**src/rtl/multichannel_event_classifier_if.sv**
```systemverilog
// Sample/class bundle for the multichannel event classifier.
// master: detector side + class consumer; slave: the classifier.
interface multichannel_event_classifier_if #(
  parameter int NUM_CH = 4
);
  logic                sample_valid;
  logic [NUM_CH-1:0]   detection;
  logic [NUM_CH-1:0]   ch_enable;
  logic [2*NUM_CH-1:0] class_out;
  logic [1:0]          global_class;
  logic                class_valid;
  logic                class_change;

  modport master (
    output sample_valid, detection, ch_enable,
    input  class_out, global_class,
    input  class_valid, class_change
  );

  modport slave (
    input  sample_valid, detection, ch_enable,
    output class_out, global_class,
    output class_valid, class_change
  );
endinterface

```
**src/rtl/multichannel_event_classifier.sv**
```systemverilog
// Per-channel excitability classifier (C/B/A) with decay, timeout, refractory.
// Ports: clk, reset (sync, active-high), bus (slave modport of the _if bundle).
module multichannel_event_classifier #(
  parameter int NUM_CH       = 4,
  parameter int EXC_W        = 16,
  parameter int CNT_W        = 16,
  parameter int EXC_STEP     = 100,
  parameter int EXC_SAT      = 1000,
  parameter int A_LEVEL      = 500,
  parameter int B_LEVEL      = 100,
  parameter int CONFIRM_A    = 5,
  parameter int DECAY_PERIOD = 1000,
  parameter int DECAY_STEP   = 100,
  parameter int TIMEOUT      = 10000,
  parameter int REFRACTORY   = 10000
) (
  input logic clk,
  input logic reset,
  multichannel_event_classifier_if.slave bus
);
  localparam int CF_W = $clog2(CONFIRM_A + 1);

  localparam logic [1:0] CL_C = 2'd0;
  localparam logic [1:0] CL_B = 2'd1;
  localparam logic [1:0] CL_A = 2'd2;

  localparam logic [EXC_W:0]   STEP_X = (EXC_W+1)'(EXC_STEP);
  localparam logic [EXC_W:0]   SAT_X  = (EXC_W+1)'(EXC_SAT);
  localparam logic [EXC_W:0]   DEC_X  = (EXC_W+1)'(DECAY_STEP);
  localparam logic [EXC_W-1:0] A_E    = EXC_W'(A_LEVEL);
  localparam logic [EXC_W-1:0] B_E    = EXC_W'(B_LEVEL);
  localparam logic [CNT_W-1:0] PER_C  = CNT_W'(DECAY_PERIOD);
  localparam logic [CNT_W-1:0] TO_C   = CNT_W'(TIMEOUT);
  localparam logic [CNT_W-1:0] REF_C  = CNT_W'(REFRACTORY);
  localparam logic [CNT_W-1:0] ONE_C  = CNT_W'(1);
  localparam logic [CF_W-1:0]  CF_C   = CF_W'(CONFIRM_A);
  localparam logic [CF_W-1:0]  CF_ONE = CF_W'(1);

  logic [1:0]        cls [NUM_CH];
  logic [NUM_CH-1:0] chg;
  logic [1:0]        gmax;
  logic [1:0]        gc_q;
  logic              sv_d;
  logic              chg_d;
  logic              cv_q;
  logic              cc_q;

  for (genvar i = 0; i < NUM_CH; i++) begin : g_ch
    logic [EXC_W-1:0] exc, exc_n;
    logic [CNT_W-1:0] quiet, quiet_n;
    logic [CNT_W-1:0] since, since_n;
    logic [CNT_W-1:0] refr, refr_n;
    logic [CF_W-1:0]  conf, conf_n;
    logic [1:0]       cl, cl_n;
    logic [EXC_W:0]   sum;
    logic             det;
    logic             tmo;

    assign det = bus.detection[i];

    always_ff @(posedge clk) begin
      if (reset) begin
        exc   <= '0;
        quiet <= '0;
        since <= '0;
        refr  <= '0;
        conf  <= '0;
        cl    <= CL_C;
      end else begin
        exc   <= exc_n;
        quiet <= quiet_n;
        since <= since_n;
        refr  <= refr_n;
        conf  <= conf_n;
        cl    <= cl_n;
      end
    end

    always_comb begin
      exc_n   = exc;
      quiet_n = quiet;
      since_n = since;
      refr_n  = refr;
      conf_n  = conf;
      cl_n    = cl;
      sum     = {1'b0, exc} + STEP_X;
      tmo     = 1'b0;
      if (!bus.ch_enable[i]) begin
        exc_n   = '0;
        quiet_n = '0;
        since_n = '0;
        refr_n  = '0;
        conf_n  = '0;
        cl_n    = CL_C;
      end else if (bus.sample_valid) begin
        if (refr != '0) refr_n = refr - ONE_C;
        if (det) begin
          exc_n   = (sum > SAT_X) ? SAT_X[EXC_W-1:0]
                                  : sum[EXC_W-1:0];
          quiet_n = '0;
          since_n = '0;
        end else begin
          quiet_n = quiet + ONE_C;
          if (since != TO_C) since_n = since + ONE_C;
          if (quiet_n == PER_C) begin
            quiet_n = '0;
            exc_n   = ({1'b0, exc} > DEC_X)
                    ? exc - DEC_X[EXC_W-1:0] : '0;
          end
          tmo = (since_n == TO_C);
        end
        if (tmo) begin
          exc_n  = '0;
          conf_n = '0;
          cl_n   = CL_C;
          if (cl == CL_A) refr_n = REF_C;
        end else begin
          if (exc_n >= A_E)
            conf_n = (conf == CF_C) ? conf : conf + CF_ONE;
          else
            conf_n = '0;
          // C->B gate uses refr before this sample's decrement
          unique case (cl)
            CL_C: begin
              if (conf_n == CF_C) cl_n = CL_A;
              else if (exc_n >= B_E && refr == '0) cl_n = CL_B;
            end
            CL_B: begin
              if (conf_n == CF_C) cl_n = CL_A;
              else if (exc_n < B_E) cl_n = CL_C;
            end
            CL_A: begin
              if (exc_n < B_E) begin
                cl_n   = CL_C;
                refr_n = REF_C;
              end else if (exc_n < A_E) begin
                cl_n   = CL_B;
                refr_n = REF_C;
              end
            end
            default: cl_n = CL_C;
          endcase
        end
      end
    end

    assign cls[i] = cl;
    assign chg[i] = bus.sample_valid & (cl_n != cl);
    assign bus.class_out[2*i +: 2] = cl;
  end

  always_comb begin
    gmax = CL_C;
    for (int i = 0; i < NUM_CH; i++)
      if (bus.ch_enable[i] && cls[i] > gmax) gmax = cls[i];
  end

  // second stage: global class lines up with the delayed strobe
  always_ff @(posedge clk) begin
    if (reset) begin
      sv_d  <= 1'b0;
      chg_d <= 1'b0;
      gc_q  <= CL_C;
      cv_q  <= 1'b0;
      cc_q  <= 1'b0;
    end else begin
      sv_d  <= bus.sample_valid;
      chg_d <= |chg;
      gc_q  <= gmax;
      cv_q  <= sv_d;
      cc_q  <= chg_d;
    end
  end

  assign bus.global_class = gc_q;
  assign bus.class_valid  = cv_q;
  assign bus.class_change = cc_q;
endmodule

```
**src/flat_wrapper.sv**
```systemverilog
// flat-port wrapper written by rule: the top's interface ports become plain ports
module multichannel_event_classifier_flat 
#(
  parameter int NUM_CH       = 4,
  parameter int EXC_W        = 16,
  parameter int CNT_W        = 16,
  parameter int EXC_STEP     = 100,
  parameter int EXC_SAT      = 1000,
  parameter int A_LEVEL      = 500,
  parameter int B_LEVEL      = 100,
  parameter int CONFIRM_A    = 5,
  parameter int DECAY_PERIOD = 1000,
  parameter int DECAY_STEP   = 100,
  parameter int TIMEOUT      = 10000,
  parameter int REFRACTORY   = 10000
)
  (clk, reset, bus_sample_valid, bus_detection, bus_ch_enable, bus_class_out, bus_global_class, bus_class_valid, bus_class_change);
  multichannel_event_classifier_if #(.NUM_CH(NUM_CH)) bus_i ();
  input logic clk;
  input logic reset;
  input wire logic [$bits(bus_i.sample_valid)-1:0] bus_sample_valid;
  input wire logic [$bits(bus_i.detection)-1:0] bus_detection;
  input wire logic [$bits(bus_i.ch_enable)-1:0] bus_ch_enable;
  output wire logic [$bits(bus_i.class_out)-1:0] bus_class_out;
  output wire logic [$bits(bus_i.global_class)-1:0] bus_global_class;
  output wire logic [$bits(bus_i.class_valid)-1:0] bus_class_valid;
  output wire logic [$bits(bus_i.class_change)-1:0] bus_class_change;
  assign bus_i.sample_valid = bus_sample_valid;
  assign bus_i.detection = bus_detection;
  assign bus_i.ch_enable = bus_ch_enable;
  assign bus_class_out = bus_i.class_out;
  assign bus_global_class = bus_i.global_class;
  assign bus_class_valid = bus_i.class_valid;
  assign bus_class_change = bus_i.class_change;
  multichannel_event_classifier #(.NUM_CH(NUM_CH), .EXC_W(EXC_W), .CNT_W(CNT_W), .EXC_STEP(EXC_STEP), .EXC_SAT(EXC_SAT), .A_LEVEL(A_LEVEL), .B_LEVEL(B_LEVEL), .CONFIRM_A(CONFIRM_A), .DECAY_PERIOD(DECAY_PERIOD), .DECAY_STEP(DECAY_STEP), .TIMEOUT(TIMEOUT), .REFRACTORY(REFRACTORY)) u_core (.clk(clk), .reset(reset), .bus(bus_i));
endmodule
```
**config.mk**
```make
export PLATFORM = asap7
export DESIGN_NAME = multichannel_event_classifier_flat
export DESIGN_NICKNAME = d
export VERILOG_FILES = /design/src/rtl/multichannel_event_classifier_if.sv /design/src/rtl/multichannel_event_classifier.sv /design/src/flat_wrapper.sv
export SDC_FILE = /design/constraint.sdc
export NUM_CORES = 1
export LEC_CHECK = 0
export ABC_AREA = 1
export BUFFER_PORTS_ARGS = -buffer_cell BUFx4_ASAP7_75t_R
export CORE_MARGIN = 0.75
export CORE_UTILIZATION = 43
export CORNER = BC
export CTS_CLUSTER_SIZE = 28
export DETAILED_ROUTE_END_ITERATION = 6
export RECOVER_POWER = 50
export SLEW_MARGIN = 10
export SYNTH_ARGS = -nofsm -noshare
export SYNTH_HDL_FRONTEND = slang
export SYNTH_SLANG_ARGS = --single-unit
```
**constraint.sdc**
```tcl
# times in ps, capacitances in fF
create_clock -name clk -period 671 [get_ports clk]
set_clock_uncertainty 15 [all_clocks]
set_input_delay 134.2 -clock clk [delete_from_list [all_inputs] [get_ports clk]]
set_output_delay 134.2 -clock clk [all_outputs]
set_load 1 [all_outputs]
```
* Word level (Yosys, flattened, before mapping)
Cells that the tools add are included.
Storage, ports and cells: input bits 11, logic and storage cells 306, output and inout port bits 12, bits in registers 282
Cells by class: add/sub/neg operators 24, bitwise logic cells 8, eq/ne operators 32, multiplexer cells 160, magnitude comparators 28, reductions and logical operators 25
Operators by type and width (number):
- 16-bit 2-to-1 mux | 80
- 16-bit by 1-bit adder with 16-bit output (second input constant) | 8
- 2-bit 2-to-1 mux | 40
- 3-bit 2-to-1 mux | 24
- 16-bit by 7-bit adder with 17-bit output (second input constant) | 4
- 17-bit by 10-bit > comparator with 1-bit output (second input constant) | 4
- 16-bit by 10-bit == test with 1-bit output (second input constant) | 4
- 16-bit by 14-bit == test with 1-bit output (second input constant) | 4
- 16-bit by 7-bit >= comparator with 1-bit output (second input constant) | 4
- 16-bit by 9-bit >= comparator with 1-bit output (second input constant) | 4
- 16-bit by 7-bit > comparator with 1-bit output (second input constant) | 4
- 16-bit zero test | 4
- 16-bit by 7-bit less-than comparator with 1-bit output (second input constant) | 4
- 16-bit by 9-bit less-than comparator with 1-bit output (second input constant) | 4
- 16-bit by 14-bit != test with 1-bit output (second input constant) | 4
- 16-bit nonzero test | 4
- 16-bit by 1-bit subtractor with 16-bit output (second input constant) | 4
- 16-bit by 7-bit subtractor with 16-bit output (second input constant) | 4
- 3-bit == test (second input constant) | 8
- 2-bit case mux with 3 select lines | 4
- 3-bit by 1-bit adder with 3-bit output (second input constant) | 4
- 1-bit 2-to-1 mux | 12
- 2-bit by 1-bit == test with 1-bit output (second input constant) | 4
- 2-bit == test (second input constant) | 4
- 9 further kinds | 33

* Longest topological paths before layout
Gate-level depths: netlist (run 1).
word-level depth 21, mapped depth 25, depth with buffers taken out 24

* Worst setup path before layout (run 1)
No wires, ideal clock.
path kind input -> register, start input port bus_detection[1], end register u_core.g_ch[1].refr[15], arrival time 408.5 ps, path slack 235.7 ps, stages 14, setup time 11.8 ps, cells stage by stage BUFx2 -> INVx1 -> AND3x1 -> INVx1 -> OR5x1 -> OR4x1 -> NOR2x1 -> AND4x1 -> BUFx3 -> NOR2x1 -> OR4x1 -> BUFx4f -> NAND2x2 -> NOR3x2
Between the ends: cells in the longest elaborated chain, start to end 8, elaborated cells on any way between the ends 12, classes of those cells order compare: 2; mux: 10
Ends and longest elaborated chain:
- start, declared | RTL line flat_wrapper.sv:22 | input wire logic [$bits(bus_i.detection)-1:0] bus_detection;
- 16-bit 2-to-1 mux | RTL line multichannel_event_classifier.sv:97 | if (det) begin
- 16-bit 2-to-1 mux | RTL line multichannel_event_classifier.sv:95 | end else if (bus.sample_valid) begin
- 16-bit 2-to-1 mux | RTL line multichannel_event_classifier.sv:88 | if (!bus.ch_enable[i]) begin
- 16-bit by 9-bit less-than comparator with 1-bit output | RTL line multichannel_event_classifier.sv:136 | end else if (exc_n < A_E) begin
- 16-bit 2-to-1 mux | RTL line multichannel_event_classifier.sv:136
- 16-bit 2-to-1 mux | RTL line multichannel_event_classifier.sv:133 | if (exc_n < B_E) begin
- 16-bit 2-to-1 mux | RTL line multichannel_event_classifier.sv:123 | unique case (cl)
- 16-bit 2-to-1 mux * | RTL line multichannel_event_classifier.sv:112 | if (tmo) begin
- end signal, assigned | RTL line multichannel_event_classifier.sv:73 | refr <= refr_n;
- end, declared | RTL line multichannel_event_classifier.sv:52 | logic [CNT_W-1:0] refr, refr_n;
Mark *: on every way between the ends. The rest lies on a longest branch, timed or not. The select of a mux whose other input is x is not followed. A chain may end at the register's enable or synchronous reset.

==> results of run 1 <==
[cell usage after synthesis, types with 2 or more instances]
| cell type | instances |
|---|---|
| OAI22x1_ASAP7_75t_R | 16 |
| XOR2x1_ASAP7_75t_R | 2 |
| NAND2x2_ASAP7_75t_R | 16 |
| OR2x2_ASAP7_75t_R | 10 |
| OAI21x1_ASAP7_75t_R | 139 |
| NAND3x1_ASAP7_75t_R | 68 |
| XNOR2x2_ASAP7_75t_R | 13 |
| XOR2x2_ASAP7_75t_R | 119 |
| NOR3x1_ASAP7_75t_R | 22 |
| AND4x1_ASAP7_75t_R | 33 |
| OR4x1_ASAP7_75t_R | 20 |
| INVx2_ASAP7_75t_R | 9 |
| AND2x2_ASAP7_75t_R | 257 |
| AOI221x1_ASAP7_75t_R | 5 |
| AND5x1_ASAP7_75t_R | 18 |
| DFFHQNx1_ASAP7_75t_R | 282 |
| BUFx4f_ASAP7_75t_R | 3 |
| OA211x2_ASAP7_75t_R | 31 |
| BUFx3_ASAP7_75t_R | 8 |
| AND3x1_ASAP7_75t_R | 128 |
| AO22x1_ASAP7_75t_R | 37 |
| NOR2x2_ASAP7_75t_R | 21 |
| BUFx2_ASAP7_75t_R | 85 |
| AO32x1_ASAP7_75t_R | 44 |
| AOI21x1_ASAP7_75t_R | 124 |
| NAND3x2_ASAP7_75t_R | 3 |
| OR3x1_ASAP7_75t_R | 9 |
| NOR2x1_ASAP7_75t_R | 330 |
| AOI211x1_ASAP7_75t_R | 7 |
| NAND2x1_ASAP7_75t_R | 267 |
| BUFx6f_ASAP7_75t_R | 2 |
| OR5x1_ASAP7_75t_R | 7 |
| INVx1_ASAP7_75t_R | 414 |
| AO21x1_ASAP7_75t_R | 143 |
| OA21x2_ASAP7_75t_R | 55 |
| NOR3x2_ASAP7_75t_R | 3 |
[metrics by stage]
stage	setup slack (ps)	hold slack, ps	utilization (%)	cell area (um^2)	cells
global route	120	14.4	45.2	326	2969
CTS	211	14.5	45.2	326	2969
detailed placement	202	18.1	44.0	318	2937
global placement	207	18.0	44.0	318	2937
finish	139	16.0	45.2	326	2969
floorplan	236	17.8	-	315	2754
[how the worst max path moves through the flow]
stage / depth (start not counted) / to / slack, ps
2_1_floorplan: 14 / u_core.g_ch[1].refr[15] / 236
3_3_place_gp: 12 / u_core.g_ch[1].refr[15] / 207
3_5_place_dp: 12 / u_core.g_ch[1].refr[15] / 202
4_1_cts: 20 / u_core.chg_d / 211
5_1_grt: 7 / u_core.g_ch[0].quiet[6] / 120
6_report: 10 / u_core.g_ch[1].refr[13] / 139
[state kept, by name, indices dropped and copies added (netlist names)]
name / flops
u_core.g_ch.conf: 12
u_core.sv_d: 1
u_core.g_ch.exc: 64
u_core.g_ch.quiet: 64
u_core.g_ch.since: 64
u_core.chg_d: 1
u_core.bus.class_valid: 1
u_core.bus.global_class: 2
u_core.g_ch.refr: 64
u_core.g_ch.cl: 8
u_core.bus.class_change: 1
[report_power, final]
group	leakage (nW)	switching [mW]	internal [mW]	total (mW)
clock network	7.66	0.247	0.315	0.562
logic	159	0.423	0.396	0.819
registers	46.4	0.0477	0.715	0.763
[worst reg2reg max path, stage delays in order (launching register included)]
cell                  delay [ps]
DFFHQNx1_ASAP7_75t_R          55
NOR2x1_ASAP7_75t_R            16
NAND3x1_ASAP7_75t_R           31
NOR3x1_ASAP7_75t_R            35
XOR2x2_ASAP7_75t_R            38
NOR2x1_ASAP7_75t_R            10
NAND2x1_ASAP7_75t_R           12
NOR2x1_ASAP7_75t_R            22
AOI21x1_ASAP7_75t_R           48
INVx1_ASAP7_75t_R             26
OAI21x1_ASAP7_75t_R           21
NAND2x2_ASAP7_75t_R           13
INVx1_ASAP7_75t_R             10
NAND2x1_ASAP7_75t_R           10
NAND2x1_ASAP7_75t_R           17
OAI21x1_ASAP7_75t_R           10
NAND2x1_ASAP7_75t_R           12
AOI21x1_ASAP7_75t_R            9
OAI21x1_ASAP7_75t_R           14
OAI21x1_ASAP7_75t_R           10
AOI21x1_ASAP7_75t_R           11
[metal layers]
layer | track usage [%] | routed length (um) | vias up
M2 | 21.2 | 2600 | 11900
M1 | - | - | 8858
M7 | 0 | 0 | -
M3 | 18.7 | 3020 | 602
M5 | 0.880 | 56 | 0
M4 | 0.932 | 279 | 46
M6 | 0 | 0 | 0
[logic make-up after synthesis]
logic type | after synthesis | synth area share (%)
xor gates and xnor gates | 134 | 6.84
buffers and inverters | 522 | 8.34
DFF | 282 | 26.1
AOI/OAI and AO/OA | 603 | 21.4
and+or+nand+nor | 1213 | 37.4
[cell type report]
type | instances | area (um^2) | share of cell area, %
well taps | 248 | 7.23 | 2.22
repair buffers | 33 | 3.12 | 0.957
multi-input cells | 1950 | 206 | 63.3
flip-flops and latches | 282 | 82.2 | 25.2
inverters | 424 | 18.7 | 5.74
clock inverters | 4 | 0.816 | 0.251
clock buffers | 28 | 7.45 | 2.29
==> impl_metrics.py, run 1 <==
metrics = {
    "run_status": {
        "outcome": "finished, violations left",
        "violated_checks": "capacitance limit, slew limit",
    },
    "synth": {
        "syn_nets": 2765,
        "syn-mean-instance-area_um2": 0.114,
        "synth_area_leaders": "DFFHQNx1_ASAP7_75t_R, NOR2x1_ASAP7_75t_R, NAND2x1_ASAP7_75t_R",
        "netlist.top_cell.by_area": "DFFHQNx1_ASAP7_75t_R",
        "synth_largest_type_area_fraction_pct": 26.1,
        "synth-seq-cells": 282,
        "syn-instance-count": 2754,
        "synth_area_um2": 315,
        "yosys_warnings": 1,
        "asyncSetResetFlopFracSynth_pct": 0,
        "synth-main-ff-cell": "DFFHQNx1_ASAP7_75t_R",
        "post_synth_num_cell_types": 40,
        "yosysSeqAreaShare_pct": 26.1,
    },
    "clock_tree": {
        "cts_tree": "built",
        "clock_sink_count": 282,
        "postCtsHoldBufs": 0,
        "cts_setup_buffers": 0,
        "clk_root_buffer_cell": "BUFx8_ASAP7_75t_R",
        "cts_max_level": 1,
        "cts_made_buffers": 18,
        "cts-root-to-sink-buffers": 3,
        "worst_skew_pair.late_latency_ps": 70,
        "postCtsResizedCells": 0,
        "path_clk_slew_ps": 12,
    },
    "die": {
        "placementRows": 99,
        "initial_utilization_pct": 43.6,
        "core_area_um2": 722,
        "die_height_um": 28.6,
        "design.portCount": 23,
        "die_area_um2": 816,
        "dieWidth_um": 28.6,
    },
    "worst_hold_path": {
        "worst_hold_stages": 1,
        "min-delay-start": "u_core.chg_d",
        "hold-path-endpoint": "u_core.bus.class_change",
        "hp_class": "reg2reg",
    },
    "detailed_routing": {
        "dr_total_vias": 21400,
        "route.detailed.wl_per_inst_um": 2.00,
        "drcViolationCount": 0,
        "drt-initial-drc-count": 431,
        "detailedRoute.firstPassIterationCount": 4,
        "final_antenna_net_count": 0,
        "detail_route.wirelength_mm": 5.95,
        "detail_route.vias_per_cell": 7.22,
    },
    "grt": {
        "total_routing_usage_reported_by_global_routing_pct": 8.67,
        "global_route_wire_length_before_repair_mm": 9.75,
        "overflow": 0,
        "grt_pass1_vias": 20500,
        "maximum_number_of_pins_on_one_net_before_global_route_repair": 83,
    },
    "timing": {
        "rsz0062_at_grt": "no",
        "slew_viol_final": 41,
        "fmaxAchievable_ghz": 1.88,
        "final_hold_viol_count": 0,
        "crit_path_time_final_ps": 532,
        "period_share_pct": 79.3,
        "fin_tns_setup_ps": 0,
        "max_transition_margin_pct": -2.24,
        "worst-slew-pin-transition_ps": 327,
        "finalSetupViolCount": 0,
    },
    "setup_path": {
        "worst-endpoint-required_ps": 708,
        "crit-reg2reg-capture": "u_core.chg_d",
        "worst_setup_path_end_kind": "flop",
        "worst-r2r-setup-slack_ps": 208,
        "critical_path_peak_fanout": 48,
        "worstPathArrival_ps": 569,
        "cp_cell_sequence": "BUFx2, INVx1, BUFx2, NOR2x1, AND3x1, NAND2x1, NOR2x1, NAND2x1, XNOR2x2, AOI21x1",
        "worst_path_cell_with_the_longest_stage_delay": "INVx1_ASAP7_75t_R",
        "timing.critical_path.slowest_cell_delay_ps": 152,
        "worst-r2r-cell-count": 20,
        "worst_setup_path_startpoint": "bus_sample_valid",
        "cpLargestDelayFamily": "buffers and inverters",
        "worst-path-buf-inv": 3,
        "r2r-start": "u_core.g_ch[0].quiet[5]",
        "crit_path_start_kind": "input port",
        "crit_type": "in2reg",
    },
    "layout": {
        "synthToLayoutAreaGrowth_pct": 3.52,
        "fraction_of_layout_cells_with_a_size_suffix_above_1_pct": 22.2,
        "finalNetCount": 2720,
        "most_common_cell_after_layout_fill_and_taps_aside": "INVx1_ASAP7_75t_R",
        "nFillCells": 3671,
        "most-common-layout-cells": "INVx1_ASAP7_75t_R, NOR2x1_ASAP7_75t_R, DFFHQNx1_ASAP7_75t_R, NAND2x1_ASAP7_75t_R, AND2x2_ASAP7_75t_R",
        "insertedDiodeCount": 0,
    },
    "power_and_ir_drop": {
        "power.leakage_nw": 213,
        "power_per_cell_area_nw_per_um2": 6580,
        "worst_ir_drop_vdd_mv": 4.78,
        "power_mw": 2.14,
    },
    "placement": {
        "final_estimated_routing_congestion_in_global_placement": 0.566,
        "dp_hpwl_mm": 4.32,
        "port-buffer-count": 22,
    },
    "flow_run": {
        "max_cap_violations": 1,
    },
}
(Power assumes the default switching activity.)
==> run 2, diff against run 1 <==
- ABC_AREA: 1 -> 0
- clock period: 671 -> 490 ps (I/O delays scaled with it)
==> impl_metrics.py, run 2 <==
metrics = {
    "run_status": {
        "outcome": "finished, final reports clean",
    },
    "clock_tree": {
        "cts_tree": "built",
        "cts_max_level": 1,
        "worst_skew_pair.late_latency_ps": 72,
        "clock_sink_count": 282,
        "postCtsResizedCells": 0,
        "cts-root-to-sink-buffers": 3,
        "path_clk_slew_ps": 15,
        "cts_setup_buffers": 0,
        "cts_made_buffers": 18,
        "clk_root_buffer_cell": "BUFx8_ASAP7_75t_R",
        "postCtsHoldBufs": 0,
    },
    "timing": {
        "timing.final.ws_setup_ps": 35.8,
        "fin_tns_setup_ps": 0,
        "finalSetupViolCount": 0,
        "period_share_pct": 92.7,
        "final_hold_viol_count": 0,
        "max_transition_margin_pct": 33.4,
        "hold_ws_ps": 18.7,
        "fmaxAchievable_ghz": 2.20,
        "worst-slew-pin-transition_ps": 213,
        "rsz0062_at_grt": "no",
        "slew_viol_final": 0,
        "crit_path_time_final_ps": 454,
    },
    "detailed_routing": {
        "routedLengthm2_mm": 2.34,
        "detailedRoute.firstPassIterationCount": 4,
        "detail_route.wirelength_mm": 5.60,
        "final_antenna_net_count": 0,
        "route.detailed.wl_per_inst_um": 2.22,
        "drcViolationCount": 0,
        "highest-signal-layer": "M7",
        "detail_route.vias_per_cell": 8.15,
        "wl_m3_mm": 2.82,
        "drt-initial-drc-count": 521,
        "dr_total_vias": 20600,
        "m4_wirelength_um": 348,
    },
    "synth": {
        "post_synth_num_cell_types": 42,
        "yosys_warnings": 1,
        "yosysSeqAreaShare_pct": 28.9,
        "synth_largest_type_area_fraction_pct": 28.9,
        "synth-main-ff-cell": "DFFHQNx1_ASAP7_75t_R",
        "synth-seq-cells": 282,
        "synth_area_leaders": "DFFHQNx1_ASAP7_75t_R, OA21x2_ASAP7_75t_R, AND3x1_ASAP7_75t_R",
        "netlist.top_cell.by_area": "DFFHQNx1_ASAP7_75t_R",
        "syn-instance-count": 2363,
        "post-synth-top-count-cell": "DFFHQNx1_ASAP7_75t_R",
        "synth.top_cells.by_count": "DFFHQNx1_ASAP7_75t_R, OA21x2_ASAP7_75t_R, AND3x1_ASAP7_75t_R",
        "synth_area_um2": 285,
        "syn-mean-instance-area_um2": 0.120,
        "syn_nets": 2374,
        "asyncSetResetFlopFracSynth_pct": 0,
    },
    "flow_run": {
        "max_cap_violations": 0,
    },
    "power_and_ir_drop": {
        "combinational_share_of_power_pct": 45.8,
        "seqPwrFrac_pct": 33.0,
        "power_mw": 3.43,
        "worst_ir_drop_vdd_mv": 6.97,
        "p_sw_mw": 1.17,
        "p_int_mw": 2.26,
        "clock_share_of_power_pct": 21.2,
        "p_sw_share_pct": 34.1,
        "power.leakage_nw": 189,
        "power_per_cell_area_nw_per_um2": 11800,
    },
    "setup_path": {
        "worst-endpoint-required_ps": 533,
        "worstPathArrival_ps": 497,
        "worst_setup_path_end_kind": "flop",
        "crit_type": "reg2reg",
        "crit_path_start_kind": "flop",
        "critical_path_peak_fanout": 8,
    },
    "die": {
        "placementRows": 95,
        "core_area_um2": 659,
        "initial_utilization_pct": 43.2,
        "die_height_um": 27.2,
        "design.portCount": 23,
        "dieWidth_um": 27.2,
        "die_area_um2": 741,
    },
    "placement": {
        "port-buffer-count": 22,
        "dpl_cell_area_um2": 284,
        "dpl_worst_slack_ps": 40.7,
        "placed_cells_incl_taps": 2490,
        "dp_hpwl_mm": 3.89,
        "final_estimated_routing_congestion_in_global_placement": 0.566,
    },
    "grt": {
        "overflow": 0,
        "maximum_number_of_pins_on_one_net_before_global_route_repair": 51,
        "grt_pass1_vias": 18800,
        "global_route_wire_length_before_repair_mm": 8.98,
        "total_routing_usage_reported_by_global_routing_pct": 8.91,
    },
    "layout": {
        "most_common_cell_after_layout_fill_and_taps_aside": "DFFHQNx1_ASAP7_75t_R",
        "insertedDiodeCount": 0,
        "fraction_of_layout_cells_with_a_size_suffix_above_1_pct": 29.9,
        "synthToLayoutAreaGrowth_pct": 2.42,
        "finalCoreUtilization_pct": 44.2,
        "most-common-layout-cells": "DFFHQNx1_ASAP7_75t_R, OA21x2_ASAP7_75t_R, AND3x1_ASAP7_75t_R, NOR2x1_ASAP7_75t_R, INVx1_ASAP7_75t_R",
        "finalNetCount": 2283,
        "post_layout_inst_area_um2": 291,
        "instances_no_fill": 2521,
    },
    "worst_hold_path": {
        "hp_class": "reg2reg",
    },
}
-- run 2: kinds of logic after synthesis --
| kind of cell | after synthesis | synth area share, % |
|---|---|---|
| flip-flops | 282 | 28.9 |
| AND/OR/NAND/NOR | 1029 | 33.8 |
| buffers and inverters | 325 | 6.66 |
| XOR/XNOR | 66 | 3.72 |
| AO/OA/AOI/OAI | 661 | 26.9 |
-- run 2: final timing paths --
path	start	slack, ps	to	cells past startpoint
max	u_core.g_ch[0].quiet[5]	36	u_core.g_ch[0].refr[15]	11
min	u_core.sv_d	19	u_core.bus.class_valid	1
max reg2reg	u_core.g_ch[0].quiet[5]	36	u_core.g_ch[0].refr[15]	11
min reg2reg	u_core.sv_d	19	u_core.bus.class_valid	1
-- run 2: layout make-up --
type	instances	area, um^2
clock buffers	23	6.43
clock inverters	8	1.05
fillers	3303	368
inverters	171	7.48
multi-input cells	1756	183
flip-flops and latches	282	82.2
well taps	238	6.94
repair buffers	43	3.95
-- run 2: power groups by stage --
stage	combinational [mW]	clock, mW	sequential (mW)
global route	1.64	0.769	1.14
detailed placement	1.56	0	1.16
finish	1.57	0.729	1.13
floorplan	1.46	0	1.14
global placement	1.55	0	1.16
CTS	1.57	0.743	1.13
-- run 2: worst max-delay path: stages, from the launching register on --
cell                  delay [ps]
DFFHQNx1_ASAP7_75t_R          54
OR4x2_ASAP7_75t_R             43
OR5x1_ASAP7_75t_R             53
OR3x1_ASAP7_75t_R             39
AO21x1_ASAP7_75t_R            36
AO221x1_ASAP7_75t_R           28
OR3x1_ASAP7_75t_R             23
OR5x2_ASAP7_75t_R             47
AO21x1_ASAP7_75t_R            29
AND3x1_ASAP7_75t_R            23
NOR2x1_ASAP7_75t_R            24
OA211x2_ASAP7_75t_R           25
-- run 2: per-layer routing --
metal	global-route usage, %	vias up
M7	0	-
M6	0	2
M5	1.21	2
M4	1.20	51
M3	18.8	762
M2	21.7	11500
M1	-	8220
==> run 3, diff against run 2 <==
- BUFFER_PORTS_ARGS: -buffer_cell BUFx4_ASAP7_75t_R -> default
- CAP_MARGIN: default -> 30
- DONT_BUFFER_PORTS: default -> 1
- MAX_ROUTING_LAYER: default -> M5
==> impl_metrics.py, run 3 (same netlist as run 2, synthesis figures left out) <==
metrics = {
    "clock_tree": {
        "clk_root_buffer_cell": "BUFx8_ASAP7_75t_R",
        "postCtsResizedCells": 0,
        "cts_setup_buffers": 0,
        "cts_made_buffers": 18,
        "cts_max_level": 1,
        "postCtsHoldBufs": 0,
        "path_clk_slew_ps": 14,
        "cts-root-to-sink-buffers": 3,
        "worst_skew_pair.late_latency_ps": 69,
        "clock_sink_count": 282,
        "cts_tree": "built",
    },
    "detailed_routing": {
        "route.detailed.wl_per_inst_um": 2.25,
        "detailedRoute.firstPassIterationCount": 4,
        "drt-initial-drc-count": 471,
        "drcViolationCount": 0,
        "detail_route.wirelength_mm": 5.61,
        "final_antenna_net_count": 0,
        "dr_total_vias": 20200,
        "detail_route.vias_per_cell": 8.09,
    },
    "die": {
        "initial_utilization_pct": 43.2,
        "placementRows": 95,
        "design.portCount": 23,
        "dieWidth_um": 27.2,
        "core_area_um2": 659,
        "die_area_um2": 741,
        "die_height_um": 27.2,
    },
    "power_and_ir_drop": {
        "power.leakage_nw": 189,
        "power_per_cell_area_nw_per_um2": 12000,
        "worst_ir_drop_vdd_mv": 6.34,
    },
    "timing": {
        "max_transition_margin_pct": -20.4,
        "crit_path_time_final_ps": 451,
        "rsz0062_at_grt": "no",
        "fmaxAchievable_ghz": 2.22,
        "timing.final.ws_setup_ps": 38.6,
        "finalSetupViolCount": 0,
        "fin_tns_setup_ps": 0,
        "worst-slew-pin-transition_ps": 385,
        "period_share_pct": 92.1,
        "final_hold_viol_count": 0,
        "slew_viol_final": 89,
    },
    "setup_path": {
        "worst_setup_path_end_kind": "flop",
        "critical_path_peak_fanout": 8,
        "crit_path_start_kind": "flop",
        "crit_type": "reg2reg",
        "worstPathArrival_ps": 495,
        "worst-endpoint-required_ps": 534,
    },
    "placement": {
        "port-buffer-count": 0,
        "final_estimated_routing_congestion_in_global_placement": 0.630,
        "dp_hpwl_mm": 3.74,
        "dpl_worst_slack_ps": 41.1,
    },
    "layout": {
        "insertedDiodeCount": 0,
        "most_common_cell_after_layout_fill_and_taps_aside": "DFFHQNx1_ASAP7_75t_R",
        "finalCoreUtilization_pct": 44.0,
        "finalNetCount": 2255,
        "fraction_of_layout_cells_with_a_size_suffix_above_1_pct": 29.0,
        "synthToLayoutAreaGrowth_pct": 1.85,
        "most-common-layout-cells": "DFFHQNx1_ASAP7_75t_R, OA21x2_ASAP7_75t_R, AND3x1_ASAP7_75t_R, NOR2x1_ASAP7_75t_R, INVx1_ASAP7_75t_R",
    },
    "run_status": {
        "violated_checks": "slew limit",
        "outcome": "finished, violations left",
    },
    "grt": {
        "grt_pass1_vias": 18500,
        "total_routing_usage_reported_by_global_routing_pct": 11.7,
        "maximum_number_of_pins_on_one_net_before_global_route_repair": 245,
        "global_route_wire_length_before_repair_mm": 9.04,
        "overflow": 0,
    },
    "worst_hold_path": {
        "hp_class": "reg2reg",
    },
    "flow_run": {
        "max_cap_violations": 0,
    },
}
## run 3: cell types whose count changed in the layout (fill, tap and decap cells not counted), sizes merged
cell and delta:
BUF -24, INV -4
## run 3: where the power goes
group / internal, mW / total (mW) / switching [mW]
clock network: 0.442 / 0.780 / 0.338
registers: 1.03 / 1.13 / 0.102
logic: 0.841 / 1.55 / 0.713
## run 3: worst paths after layout
| kind | end | cells after the start | from | slack (ps) |
|---|---|---|---|---|
| setup / recovery | u_core.g_ch[0].refr[15] | 11 | u_core.g_ch[0].quiet[3] | 39 |
| hold / removal | u_core.bus.class_valid | 1 | u_core.sv_d | 15 |
| setup reg to reg | u_core.g_ch[0].refr[15] | 11 | u_core.g_ch[0].quiet[3] | 39 |
| hold reg to reg | u_core.bus.class_valid | 1 | u_core.sv_d | 15 |
## run 3: final cells by class
cell class | instances | area (um^2)
fill | 3291 | 370
multi-input combinational | 1756 | 183
sequential | 282 | 82.2
clock buffer | 27 | 7.58
inverter | 171 | 7.48
tap | 238 | 6.94
timing repair buffer | 15 | 1.63
clock inverter | 4 | 0.598
## run 3: worst max-delay path, cell delays in order (launching register included)
cell,delay (ps)
DFFHQNx1_ASAP7_75t_R,53
OR4x2_ASAP7_75t_R,43
OR5x1_ASAP7_75t_R,52
OR3x1_ASAP7_75t_R,39
AO21x1_ASAP7_75t_R,37
AO221x1_ASAP7_75t_R,28
OR3x1_ASAP7_75t_R,22
OR5x2_ASAP7_75t_R,47
AO21x1_ASAP7_75t_R,28
AND3x1_ASAP7_75t_R,23
NOR2x1_ASAP7_75t_R,24
OA211x2_ASAP7_75t_R,26
## run 3: per-stage QoR
stage               area, um^2  hold slack, ps  cells  power [mW]
global route               290            13.4   2493        3.58
CTS                        290            12.4   2492        3.47
detailed placement         281            18.8   2461        2.69
floorplan                  285            17.8   2363        2.60
global placement           281            19.9   2461        2.68
finish                     290            15.0   2493        3.47
## run 3: layer usage
metal / wire length (um) / GRT usage [%] / vias up
M1: - / - / 8164
M7: 0 / - / -
M3: 2730 / 18.2 / 774
M4: 367 / 1.41 / 48
M5: 81 / 1.11 / 0
M6: 0 / - / 0
M2: 2430 / 22.7 / 11200
